<file path="src/rtl/ring_freq_meter.sv">
// Ring-oscillator frequency meter: synchronises osc_in, counts its rising edges
// over a fixed window of clk cycles and publishes a held result with a valid pulse.
module ring_freq_meter #(
    parameter int unsigned GATE_CYCLES = 1024,
    parameter int unsigned CNT_W       = 16,
    parameter int unsigned SYNC_STAGES = 2
) (
    input  logic             clk,
    input  logic             rst,
    input  logic             osc_in,
    input  logic             enable,
    input  logic             start,
    input  logic             continuous,
    output logic [CNT_W-1:0] count_out,
    output logic             valid,
    output logic             busy,
    output logic             overflow
);

    localparam int unsigned SETTLE_CYCLES = SYNC_STAGES + 1;
    localparam int unsigned TMR_MAX       = (GATE_CYCLES > SETTLE_CYCLES) ? GATE_CYCLES : SETTLE_CYCLES;
    localparam int unsigned TMR_W         = $clog2(TMR_MAX);
    localparam logic [CNT_W-1:0] ACC_MAX  = {CNT_W{1'b1}};

    typedef enum logic [1:0] {
        IDLE   = 2'd0,
        SETTLE = 2'd1,
        GATE   = 2'd2,
        DONE   = 2'd3
    } state_t;

    state_t                 state_q;
    logic [SYNC_STAGES-1:0] sync_q;
    logic                   prev_q;
    logic [CNT_W-1:0]       acc_q;
    logic                   sat_q;
    logic [TMR_W-1:0]       tmr_q;
    logic                   sync_s_c;
    logic                   rise_c;

    assign sync_s_c = sync_q[SYNC_STAGES-1];
    assign rise_c   = sync_s_c & ~prev_q;

    // busy stays high through the cycle in which the result is presented
    always_ff @(posedge clk) begin
        if (rst) begin
            state_q   <= IDLE;
            sync_q    <= '0;
            prev_q    <= 1'b0;
            acc_q     <= '0;
            sat_q     <= 1'b0;
            tmr_q     <= '0;
            count_out <= '0;
            valid     <= 1'b0;
            busy      <= 1'b0;
            overflow  <= 1'b0;
        end else begin
            sync_q <= {sync_q[SYNC_STAGES-2:0], osc_in};
            prev_q <= sync_s_c;
            valid  <= 1'b0;

            case (state_q)
                IDLE: begin
                    busy <= enable & start;
                    if (enable && start) begin
                        state_q <= SETTLE;
                        tmr_q   <= TMR_W'(SETTLE_CYCLES - 1);
                        acc_q   <= '0;
                        sat_q   <= 1'b0;
                    end
                end

                // stale synchroniser contents are flushed here without counting
                SETTLE: begin
                    if (!enable) begin
                        state_q <= IDLE;
                        busy    <= 1'b0;
                    end else if (tmr_q == '0) begin
                        state_q <= GATE;
                        tmr_q   <= TMR_W'(GATE_CYCLES - 1);
                    end else begin
                        tmr_q <= tmr_q - TMR_W'(1);
                    end
                end

                GATE: begin
                    if (!enable) begin
                        state_q <= IDLE;
                        busy    <= 1'b0;
                    end else begin
                        if (rise_c) begin
                            if (acc_q == ACC_MAX) begin
                                sat_q <= 1'b1;
                            end else begin
                                acc_q <= acc_q + CNT_W'(1);
                            end
                        end
                        if (tmr_q == '0) begin
                            state_q <= DONE;
                        end else begin
                            tmr_q <= tmr_q - TMR_W'(1);
                        end
                    end
                end

                // result is always published, even if enable falls this cycle
                DONE: begin
                    count_out <= acc_q;
                    overflow  <= sat_q;
                    valid     <= 1'b1;
                    if (enable && continuous) begin
                        state_q <= GATE;
                        tmr_q   <= TMR_W'(GATE_CYCLES - 1);
                        acc_q   <= '0;
                        sat_q   <= 1'b0;
                    end else begin
                        state_q <= IDLE;
                    end
                end

                default: begin
                    state_q <= IDLE;
                    busy    <= 1'b0;
                end
            endcase
        end
    end

endmodule

</file>
<file path="config.mk">
export PLATFORM = asap7
export DESIGN_NAME = ring_freq_meter
export DESIGN_NICKNAME = d
export VERILOG_FILES = /design/src/rtl/ring_freq_meter.sv
export SDC_FILE = /design/constraint.sdc
export NUM_CORES = 1
export LEC_CHECK = 0
export ABC_CLOCK_PERIOD_IN_PS = 470
export BUFFER_PORTS_ARGS = -buffer_cell BUFx4_ASAP7_75t_R
export CAP_MARGIN = 25
export CELL_PAD_IN_SITES_DETAIL_PLACEMENT = 1
export CELL_PAD_IN_SITES_GLOBAL_PLACEMENT = 2
export CORE_ASPECT_RATIO = 0.6
export CORE_MARGIN = 0.75
export CORE_UTILIZATION = 42
export CORNER = TC
export CTS_CLUSTER_SIZE = 24
export DETAILED_ROUTE_END_ITERATION = 16
export PLACE_DENSITY_LB_ADDON = 0.2
export SETUP_SLACK_MARGIN = 2.0
export SYNTH_ARGS = -nofsm -noshare
export SYNTH_HDL_FRONTEND = slang
export SYNTH_SLANG_ARGS = --single-unit
</file>
<file path="constraint.sdc">
# times in ps, capacitances in fF
create_clock -name clk -period 470 [get_ports clk]
set_input_delay 47 -clock clk [delete_from_list [all_inputs] [get_ports clk]]
set_output_delay 47 -clock clk [all_outputs]
set_load 3 [all_outputs]
</file>
==> flow_metrics.tcl, run 1 <==
set metrics [dict create \
    status "complete, no violations" \
    grt_pass1_wl_mm 1.20 \
    postSynth.topFlopCell "DFFHQNx1_ASAP7_75t_R" \
    hold_violation_count_in_the_final_report 0 \
    internal-power_mw 0.172 \
    detailedRoute.firstPassIterationCount 3 \
    crit_path_launch_type "register" \
    syn2layout_area_growth_pct 9.32 \
    io_pins 25 \
    syn-instance-count 298 \
    final_common_cell "DFFHQNx1_ASAP7_75t_R" \
    critical_setup_path_kind "reg -> reg" \
    dp_hpwl_um 544 \
    die_w_um 13.8 \
    final_nets 320 \
    antennaDiodeCount 0 \
    clkSlewWorstSetupHoldPaths_ps 28 \
    worstSetupEndpointType "register" \
    filler_cell_count 601 \
    grt.total_usage 0.0765 \
    grt_start_max_net_pins 30 \
    cts_hold_buf 0 \
    globalRoute.totalOverflow 0 \
    fp.dieArea_um2 123 \
    clkSinkCount 51 \
    drt_wl_total_um 749 \
    post_cts_resize_count 0 \
    ys_async_sr_fraction 0 \
    post_synth_main_area_contributors "DFFHQNx1_ASAP7_75t_R, NAND2x1_ASAP7_75t_R, OA211x2_ASAP7_75t_R" \
    cp_max_fo 17 \
    stdcell_count 369 \
    finalPower_mw 0.234 \
    worst-endpoint-required_ps 517 \
    min_path_type "in -> reg" \
    layout.cells.most_common_list "DFFHQNx1_ASAP7_75t_R, INVx1_ASAP7_75t_R, BUFx4_ASAP7_75t_R" \
    power_share_of_the_combinational_group 0.134 \
    core_area_um2 89.8 \
    deepest_level_of_the_cts_h_tree 2 \
    finClkSkew_ps 3.83 \
    fin_worst_hold_slack_ps 12.5 \
    std_cell_rows 27 \
    drt-vias-per-instance 7.24 \
    setup-violations-final 0 \
    yosysWarnings 1 \
    net-switching-power_mw 0.0622 \
    drive_gt1_frac 0.283 \
    final_cycle_utilization_of_the_critical_path 0.730 \
    route.m4.wl_um 48 \
    p_leak_nw 38.8 \
    drt_iter0_markers 48 \
    routedLengthm2_um 405 \
    p_per_area_nw_per_um2 5590 \
    tritoncts.num_buffers 5 \
    yosys.area.top_type_share 0.388 \
    max-slew-margin-rel 0.516 \
    synth.ff_latch_count 51 \
    dr_total_vias 2671 \
    synthesis.area_um2 38.3 \
    clkPwrFrac 0.296 \
    maximum_ir_drop_on_the_vdd_rail_uv 1370 \
    post-route-drc-count 0 \
    rsz0062_at_grt "no" \
    timing.final.max_slew_violations 0 \
    placement.setup.worst_slack_ps 128 \
    place_congestion 0.571 \
    ant_nets 0 \
    post-cts-setup-buffer-count 0 \
    postPlaceCellArea_um2 41.1 \
    synthDistinctLibCells 31 \
    finalInstanceArea_um2 41.9 \
    first_global_vias 2401 \
    die_h_um 8.90 \
    cts-root-to-sink-buffers 2 \
    synth_fp_nets 304 \
    critPathArrivalTime_ps 390 \
    yosysSeqAreaShare 0.388 \
    period_needed_ps 343 \
    fmax_ghz 2.91 \
    p_sw_frac 0.266 \
    clk-insertion-delay-late_ps 58 \
    maxCapViolations 0 \
    cts_tree "built" \
    final.setup.worst_slack_ps 127 \
    timing_worst_slew_pin_value_ps 155 \
    placedCellCount 361 \
    route.detailed.wl_per_inst_um 2.03 \
    utilization 0.467 \
    clock-root-buffer "BUFx4_ASAP7_75t_R" \
    placement.io_buffers 24 \
    wl_m3_um 285 \
    share_seq_of_total_power 0.571 \
    start_util 0.427 \
    setup_tns_ps 0 \
    synthesized_area_per_cell_um2 0.129 \
    synth_top_cell_by_area "DFFHQNx1_ASAP7_75t_R" \
]
-- final cells by class --
type | instances | area, um2 | share of cell area
Inverter | 40 | 1.75 | 0.0417
Clock buffer | 8 | 0.816 | 0.0195
Timing Repair Buffer | 26 | 2.62 | 0.0626
Sequential cell | 51 | 14.9 | 0.355
Tap cell | 54 | 1.57 | 0.0376
Multi-Input combinational cell | 190 | 20.3 | 0.484
-- power by group through the flow --
| stage | registers (mW) | logic, mW | clock network, mW |
|---|---|---|---|
| 6_report | 0.134 | 0.0313 | 0.0692 |
| 2_1_floorplan | 0.138 | 0.0278 | 0 |
| 5_1_grt | 0.134 | 0.0328 | 0.0749 |
| 4_1_cts | 0.134 | 0.0312 | 0.0707 |
| 3_5_place_dp | 0.139 | 0.0312 | 0 |
| 3_3_place_gp | 0.139 | 0.0310 | 0 |
-- metal layers --
layer | GRT usage | vias up | part of all wire
M2 | 0.217 | 1483 | 0.54
M6 | 0 | 0 | 0
M1 | - | 1074 | -
M5 | 0.0135 | 0 | 0.012
M4 | 0.0255 | 15 | 0.064
M3 | 0.117 | 99 | 0.38
M7 | 0 | - | 0
-- cell usage after synthesis, types with 6 or more instances --
master and count:
DFFHQNx1_ASAP7_75t_R 51, INVx1_ASAP7_75t_R 40, NAND2x1_ASAP7_75t_R 28, AO21x1_ASAP7_75t_R 25
OA211x2_ASAP7_75t_R 21, BUFx2_ASAP7_75t_R 15, AND2x2_ASAP7_75t_R 13, NOR2x1_ASAP7_75t_R 12
AOI21x1_ASAP7_75t_R 11, OR3x1_ASAP7_75t_R 11, AND5x1_ASAP7_75t_R 10, AND3x1_ASAP7_75t_R 7
OR4x1_ASAP7_75t_R 7, AO31x2_ASAP7_75t_R 6, OA21x2_ASAP7_75t_R 6, OR2x2_ASAP7_75t_R 6
-- worst paths after layout --
kind | from | endpoint | slack (ps) | depth (start not counted)
min reg2reg | sync_q[0] | sync_q[1] | 51 | 1
max | state_q[1] | acc_q[14] | 127 | 5
max reg2reg | state_q[1] | acc_q[14] | 127 | 5
min | osc_in | sync_q[0] | 13 | 2
-- sequential cells by signal, indices dropped and copies added, names as in the netlist --
name       count
prev_q         1
busy           1
acc_q         16
sync_q         2
count_out     16
overflow       1
valid          1
sat_q          1
tmr_q         10
state_q        2
-- kinds of logic (layout without fill, tap and decap cells) --
| family | count (synthesis) | after routing | synth area share |
|---|---|---|---|
| flip-flops | 51 | 51 | 0.388 |
| buffers and inverters | 57 | 74 | 0.0833 |
| adder cells (fa/ha/maj) | 1 | 1 | 0.00342 |
| AND/OR/NAND/NOR | 108 | 108 | 0.272 |
| AO/OA/AOI/OAI | 81 | 81 | 0.254 |
-- critical path, stage by stage (launching register included) --
cell and delay, ps:
DFFHQNx1_ASAP7_75t_R 102, NOR2x1_ASAP7_75t_R 36, NAND3x1_ASAP7_75t_R 43, AND3x1_ASAP7_75t_R 74, AND5x1_ASAP7_75t_R 55, AO21x1_ASAP7_75t_R 18
No activity file was read; power rests on OpenSTA's default activity.
==> run 2, diff against run 1 <==
--- a/config.mk
+++ b/config.mk
@@ -5,14 +5,14 @@
 export SDC_FILE = /design/constraint.sdc
 export NUM_CORES = 1
 export LEC_CHECK = 0
-export ABC_CLOCK_PERIOD_IN_PS = 470
+export ABC_CLOCK_PERIOD_IN_PS = 310
 export BUFFER_PORTS_ARGS = -buffer_cell BUFx4_ASAP7_75t_R
 export CAP_MARGIN = 25
 export CELL_PAD_IN_SITES_DETAIL_PLACEMENT = 1
 export CELL_PAD_IN_SITES_GLOBAL_PLACEMENT = 2
 export CORE_ASPECT_RATIO = 0.6
 export CORE_MARGIN = 0.75
-export CORE_UTILIZATION = 42
+export CORE_UTILIZATION = 36
 export CORNER = TC
 export CTS_CLUSTER_SIZE = 24
 export DETAILED_ROUTE_END_ITERATION = 16
==> constraint.sdc (replaced) <==
# times in ps, capacitances in fF
create_clock -name clk -period 310 [get_ports clk]
set_input_delay 31 -clock clk [delete_from_list [all_inputs] [get_ports clk]]
set_output_delay 31 -clock clk [all_outputs]
set_load 3 [all_outputs]
==> run 2 against run 1 <==
Against the previous run:
- sequential power rose by 50%
- via count rose by 4.0%
- critical path depth did not move
- sequential cell count did not move
- utilization fell by 4.2 points
- clock power rose by 59%
- global-route usage fell by 0.46 points
- non-clock buffer count rose by 25
==> flow_metrics.tcl, run 2 (synthesis gave the netlist of run 1 again) <==
set metrics [dict create \
    drt_wl_total_um 795 \
    period_needed_ps 301 \
    crit_path_launch_type "register" \
    maximum_ir_drop_on_the_vdd_rail_uv 1890 \
    antennaDiodeCount 0 \
    clk-insertion-delay-late_ps 59 \
    timing.final.max_slew_violations 0 \
    io_pins 25 \
    post-route-drc-count 0 \
    detailedRoute.firstPassIterationCount 4 \
    cts_tree "built" \
    timing.critical_path.cells "OR5x1, OR4x1, OR3x2, AND5x1, AO21x1" \
    p_per_area_nw_per_um2 8250 \
    drt-vias-per-instance 6.99 \
    placement.io_buffers 24 \
    final_common_cell "DFFHQNx1_ASAP7_75t_R" \
    rsz0062_at_grt "yes" \
    critical_setup_path_kind "reg -> reg" \
    slowest_delay_ps 67 \
    maxCapViolations 0 \
    post-cts-setup-buffer-count 0 \
    deepest_level_of_the_cts_h_tree 2 \
    largestRegisters "acc_q: 16 flops, count_out: 16 flops, tmr_q: 10 flops" \
    critPathArrivalTime_ps 357 \
    timing.critical_path.max_delay_family "simple AND/OR/NAND/NOR gates" \
    cts-root-to-sink-buffers 2 \
    final_cycle_utilization_of_the_critical_path 0.970 \
    min_path_type "in -> reg" \
    drive_gt1_frac 0.336 \
    worst-endpoint-required_ps 366 \
    cp_slowest_cell "OR3x2_ASAP7_75t_R" \
    cp_max_fo 16 \
    start_util 0.369 \
    fp.dieArea_um2 141 \
    globalRoute.totalOverflow 0 \
    core_area_um2 104 \
    worst-path-buf-inv 0 \
    finClkSkew_ps 3.96 \
    first_global_vias 2544 \
    fmax_ghz 3.32 \
    route.detailed.wl_per_inst_um 2.00 \
    die_h_um 9.49 \
    setup-violations-final 0 \
    tritoncts.num_buffers 5 \
    clkSlewWorstSetupHoldPaths_ps 27 \
    grt.total_usage 0.0719 \
    p_leak_nw 43.2 \
    max-slew-margin-rel 0.683 \
    grt_pass1_wl_mm 1.28 \
    grt_start_max_net_pins 30 \
    ant_nets 0 \
    worstSetupEndpointType "register" \
    hold_violation_count_in_the_final_report 0 \
    dp_hpwl_um 588 \
    status "complete, no violations" \
    die_w_um 14.8 \
    syn2layout_area_growth_pct 15.3 \
    std_cell_rows 29 \
    final_nets 345 \
    timing_worst_slew_pin_value_ps 102 \
    clock-root-buffer "BUFx4_ASAP7_75t_R" \
    drt_iter0_markers 88 \
    dr_total_vias 2777 \
    setup_tns_ps 0 \
    layout.cells.most_common_list "DFFHQNx1_ASAP7_75t_R, INVx1_ASAP7_75t_R, BUFx4_ASAP7_75t_R" \
    clkSinkCount 51 \
    place_congestion 0.543 \
    utilization 0.425 \
]
## run 2: cell count changes in the layout (fill, tap and decap cells not counted)
| cell | previous run | this run |
|---|---|---|
| AND3x1_ASAP7_75t_R | 7 | 6 |
| AND3x2_ASAP7_75t_R | 0 | 1 |
| BUFx10_ASAP7_75t_R | 0 | 1 |
| BUFx2_ASAP7_75t_R | 1 | 3 |
| BUFx3_ASAP7_75t_R | 2 | 24 |
| BUFx4f_ASAP7_75t_R | 2 | 1 |
## run 2: final cells by class
| class | count | area, um2 |
|---|---|---|
| inverter | 40 | 1.75 |
| sequential | 51 | 14.9 |
| multi-input combinational | 190 | 20.3 |
| fill | 639 | 59.8 |
| clock buffer | 7 | 0.831 |
| tap | 58 | 1.69 |
| timing repair buffer | 51 | 4.77 |
## run 2: timing repair
| action | CTS | global route |
|---|---|---|
| hold buffers | 3 | 0 |
| endpoints found under the hold margin | 9 | 0 |
| endpoints found under the setup margin | 0 | 4 |
| gates resized for setup | 0 | 1 |
## run 2: worst paths after layout
| kind | start | end | slack [ps] | depth (start not counted) |
|---|---|---|---|---|
| setup / recovery | acc_q[7] | acc_q[1] | 9 | 5 |
| hold / removal | osc_in | sync_q[0] | 14 | 3 |
| setup reg to reg | acc_q[7] | acc_q[1] | 9 | 5 |
| hold reg to reg | sync_q[0] | sync_q[1] | 49 | 1 |
## run 2: metal layers
metal	wire length (um)	global-route usage	share of wire	vias to the layer above
M7	0	0	0	-
M5	13	0.0154	0.016	0
M1	-	-	-	1123
M3	298	0.110	0.37	102
M6	0	0	0	0
M4	53	0.0232	0.067	15
M2	429	0.202	0.54	1537
## run 2: worst register-to-register path: cells and delay by family (launching register included)
family	cells	stage delay [ps]
AOI/OAI and AO/OA	1	22
DFF	1	57
and+or+nand+nor	4	221
## run 2: per-stage QoR
stage	instances	hold slack, ps	cell area (um2)	setup WS [ps]	power, mW
6_report	397	13.6	44.2	9.24	0.365
5_1_grt	397	10.3	44.2	0.943	0.374
4_1_cts	397	11.8	44.2	10.3	0.367
3_5_place_dp	387	49.7	43.1	8.89	0.262
3_3_place_gp	387	49.2	43.1	13.9	0.262
2_1_floorplan	298	29.1	38.3	7.84	0.252
## run 2: power by group
part | switching [mW] | internal [mW] | leakage, nW
clock network | 0.0611 | 0.0489 | 1.04
logic | 0.0322 | 0.0215 | 31.0
registers | 0.00270 | 0.198 | 11.2
==> run 3, diff against run 2 <==
--- a/config.mk
+++ b/config.mk
@@ -5,14 +5,14 @@
 export SDC_FILE = /design/constraint.sdc
 export NUM_CORES = 1
 export LEC_CHECK = 0
-export ABC_CLOCK_PERIOD_IN_PS = 310
+export ABC_CLOCK_PERIOD_IN_PS = 370
 export BUFFER_PORTS_ARGS = -buffer_cell BUFx4_ASAP7_75t_R
 export CAP_MARGIN = 25
 export CELL_PAD_IN_SITES_DETAIL_PLACEMENT = 1
 export CELL_PAD_IN_SITES_GLOBAL_PLACEMENT = 2
 export CORE_ASPECT_RATIO = 0.6
 export CORE_MARGIN = 0.75
-export CORE_UTILIZATION = 36
+export CORE_UTILIZATION = 42
 export CORNER = TC
 export CTS_CLUSTER_SIZE = 24
 export DETAILED_ROUTE_END_ITERATION = 16
==> constraint.sdc (replaced) <==
# times in ps, capacitances in fF
create_clock -name clk -period 370 [get_ports clk]
set_input_delay 37 -clock clk [delete_from_list [all_inputs] [get_ports clk]]
set_output_delay 37 -clock clk [all_outputs]
set_load 3 [all_outputs]
==> run 3 against run 2 <==
Against the previous run:
- die area down 12%
- critical path depth unchanged
- clock power down 13%
- routed wire length down 5.7%
- via count down 2.4%
- register-to-register slack better by 39 ps
- utilization up 4.9 points
- non-clock buffer count down 19
- maximum frequency down 6.5%
- sequential cell count unchanged
- cell area down 3.8%
- global-route usage up 0.49 points
==> flow_metrics.tcl, run 3 (synthesis gave the netlist of run 1 again) <==
set metrics [dict create \
    deepest_level_of_the_cts_h_tree 2 \
    clkSinkCount 51 \
    antennaDiodeCount 0 \
    worst-path-buf-inv 0 \
    max-slew-margin-rel 0.527 \
    timing_worst_slew_pin_value_ps 151 \
    clk-insertion-delay-late_ps 60 \
    timing.final.max_slew_violations 0 \
    syn2layout_area_growth_pct 10.9 \
    r2r.worst_path.cells 5 \
    globalRoute.totalOverflow 0 \
    timing.critical_path.max_delay_family "simple AND/OR/NAND/NOR gates" \
    finalPower_mw 0.307 \
    grt.total_usage 0.0768 \
    drt_wl_total_um 750 \
    filler_cell_count 590 \
    finClkSkew_ps 4.93 \
    final_nets 326 \
    first_global_vias 2347 \
    fmax_ghz 3.11 \
    grt_start_max_net_pins 30 \
    cts-root-to-sink-buffers 2 \
    maxCapViolations 0 \
    worstHoldPathCells 2 \
    cp_max_fo 16 \
    critical_setup_path_kind "reg -> reg" \
    detailedRoute.firstPassIterationCount 4 \
    core_area_um2 89.8 \
    place_congestion 0.567 \
    hold_violation_count_in_the_final_report 0 \
    largestRegisters "acc_q: 16 flops, count_out: 16 flops, tmr_q: 10 flops" \
    final_cycle_utilization_of_the_critical_path 0.869 \
    worst-endpoint-required_ps 418 \
    cp_slowest_cell "DFFHQNx1_ASAP7_75t_R" \
    critPathArrivalTime_ps 369 \
    route.detailed.wl_per_inst_um 2.00 \
    crit_path_launch_type "register" \
    clock-root-buffer "BUFx4_ASAP7_75t_R" \
    drt_iter0_markers 87 \
    r2r_setup_slack_ps 48 \
    period_needed_ps 322 \
    rsz0062_at_grt "no" \
    timing.critical_path.cells "OR3x1, OR4x1, OR3x2, NAND2x1, OA211x2" \
    start_util 0.427 \
    min_path_type "in -> reg" \
    cts_tree "built" \
    fp.dieArea_um2 123 \
    dr_total_vias 2709 \
    post-route-drc-count 0 \
    die_h_um 8.90 \
    maximum_ir_drop_on_the_vdd_rail_uv 1830 \
    final_common_cell "DFFHQNx1_ASAP7_75t_R" \
    grt_pass1_wl_mm 1.19 \
    tritoncts.num_buffers 5 \
    p_leak_nw 39.9 \
    drive_gt1_frac 0.296 \
    setup-violations-final 0 \
    routedLengthm2_um 414 \
    placement.io_buffers 24 \
    std_cell_rows 27 \
    post_cts_resize_count 0 \
    r2r_start "acc_q[0]" \
    worstSetupEndpointType "register" \
    io_pins 25 \
    p_per_area_nw_per_um2 7220 \
    die_w_um 13.8 \
    drt-vias-per-instance 7.22 \
    setup_tns_ps 0 \
    clkSlewWorstSetupHoldPaths_ps 32 \
    route.m4.wl_um 53 \
    slowest_delay_ps 72 \
    dp_hpwl_um 549 \
    layout.cells.most_common_list "DFFHQNx1_ASAP7_75t_R, INVx1_ASAP7_75t_R, BUFx4_ASAP7_75t_R" \
    reg_to_reg_end "acc_q[5]" \
    worstHoldStart "rst" \
    ant_nets 0 \
    status "complete, no violations" \
    wl_m3_um 273 \
    worst_hold_path.endpoint "acc_q[0]" \
]
run 3: changes by cell type in the layout (fill, tap and decap cells not counted):
cell	before	now
AND3x1_ASAP7_75t_R	6	7
BUFx2_ASAP7_75t_R	3	1
AND3x2_ASAP7_75t_R	1	0
BUFx3_ASAP7_75t_R	24	7
INVx3_ASAP7_75t_R	0	1
run 3: timing repair:
action,CTS,global route
hold endpoints to repair,1,0
setup buffers,0,0
hold buffers,1,0
run 3: how the worst max path moves through the flow:
stage              from  endpoint  slack, ps  cells after the start
3_3_place_gp   acc_q[6]  acc_q[4]         60                      5
4_1_cts        acc_q[0]  acc_q[5]         51                      5
3_5_place_dp   acc_q[0]  acc_q[5]         53                      5
2_1_floorplan  acc_q[3]  acc_q[4]         68                      6
5_1_grt        acc_q[0]  acc_q[5]         38                      5
6_report       acc_q[0]  acc_q[5]         48                      5
run 3: layer usage:
metal  part of all wire  up-vias  GRT usage
M7                    0        -          0
M6                    0        0          0
M5                0.012        0     0.0124
M4                0.071       14     0.0277
M3                 0.36      119      0.110
M2                 0.55     1490      0.225
M1                    -     1086          -
run 3: cell type report:
| class | count | area [um2] | area share |
|---|---|---|---|
| Tap cell | 54 | 1.57 | 0.0370 |
| Clock buffer | 7 | 0.831 | 0.0195 |
| Multi-Input combinational cell | 190 | 20.3 | 0.477 |
| Timing Repair Buffer | 32 | 3.13 | 0.0737 |
| Inverter | 40 | 1.75 | 0.0412 |
| Clock inverter | 1 | 0.0729 | 0.00171 |
| Sequential cell | 51 | 14.9 | 0.350 |
run 3: power breakdown:
part | total (mW) | switching, mW | internal (mW)
Sequential | 0.169 | 0.00296 | 0.166
Combinational | 0.0421 | 0.0256 | 0.0165
Clock | 0.0961 | 0.0540 | 0.0420
run 3: per-stage QoR:
| step | hold slack [ps] | cell area, um2 | cells | util | setup WS [ps] |
|---|---|---|---|---|---|
| 2_1_floorplan | 35.1 | 38.3 | 298 | - | 67.8 |
| 6_report | 3.76 | 42.5 | 375 | 0.474 | 48.4 |
| 4_1_cts | 3.03 | 42.5 | 375 | 0.474 | 51.4 |
| 5_1_grt | 1.04 | 42.5 | 375 | 0.474 | 37.6 |
| 3_5_place_dp | 49.7 | 41.5 | 366 | 0.463 | 52.8 |
| 3_3_place_gp | 49.7 | 41.5 | 366 | 0.463 | 59.8 |
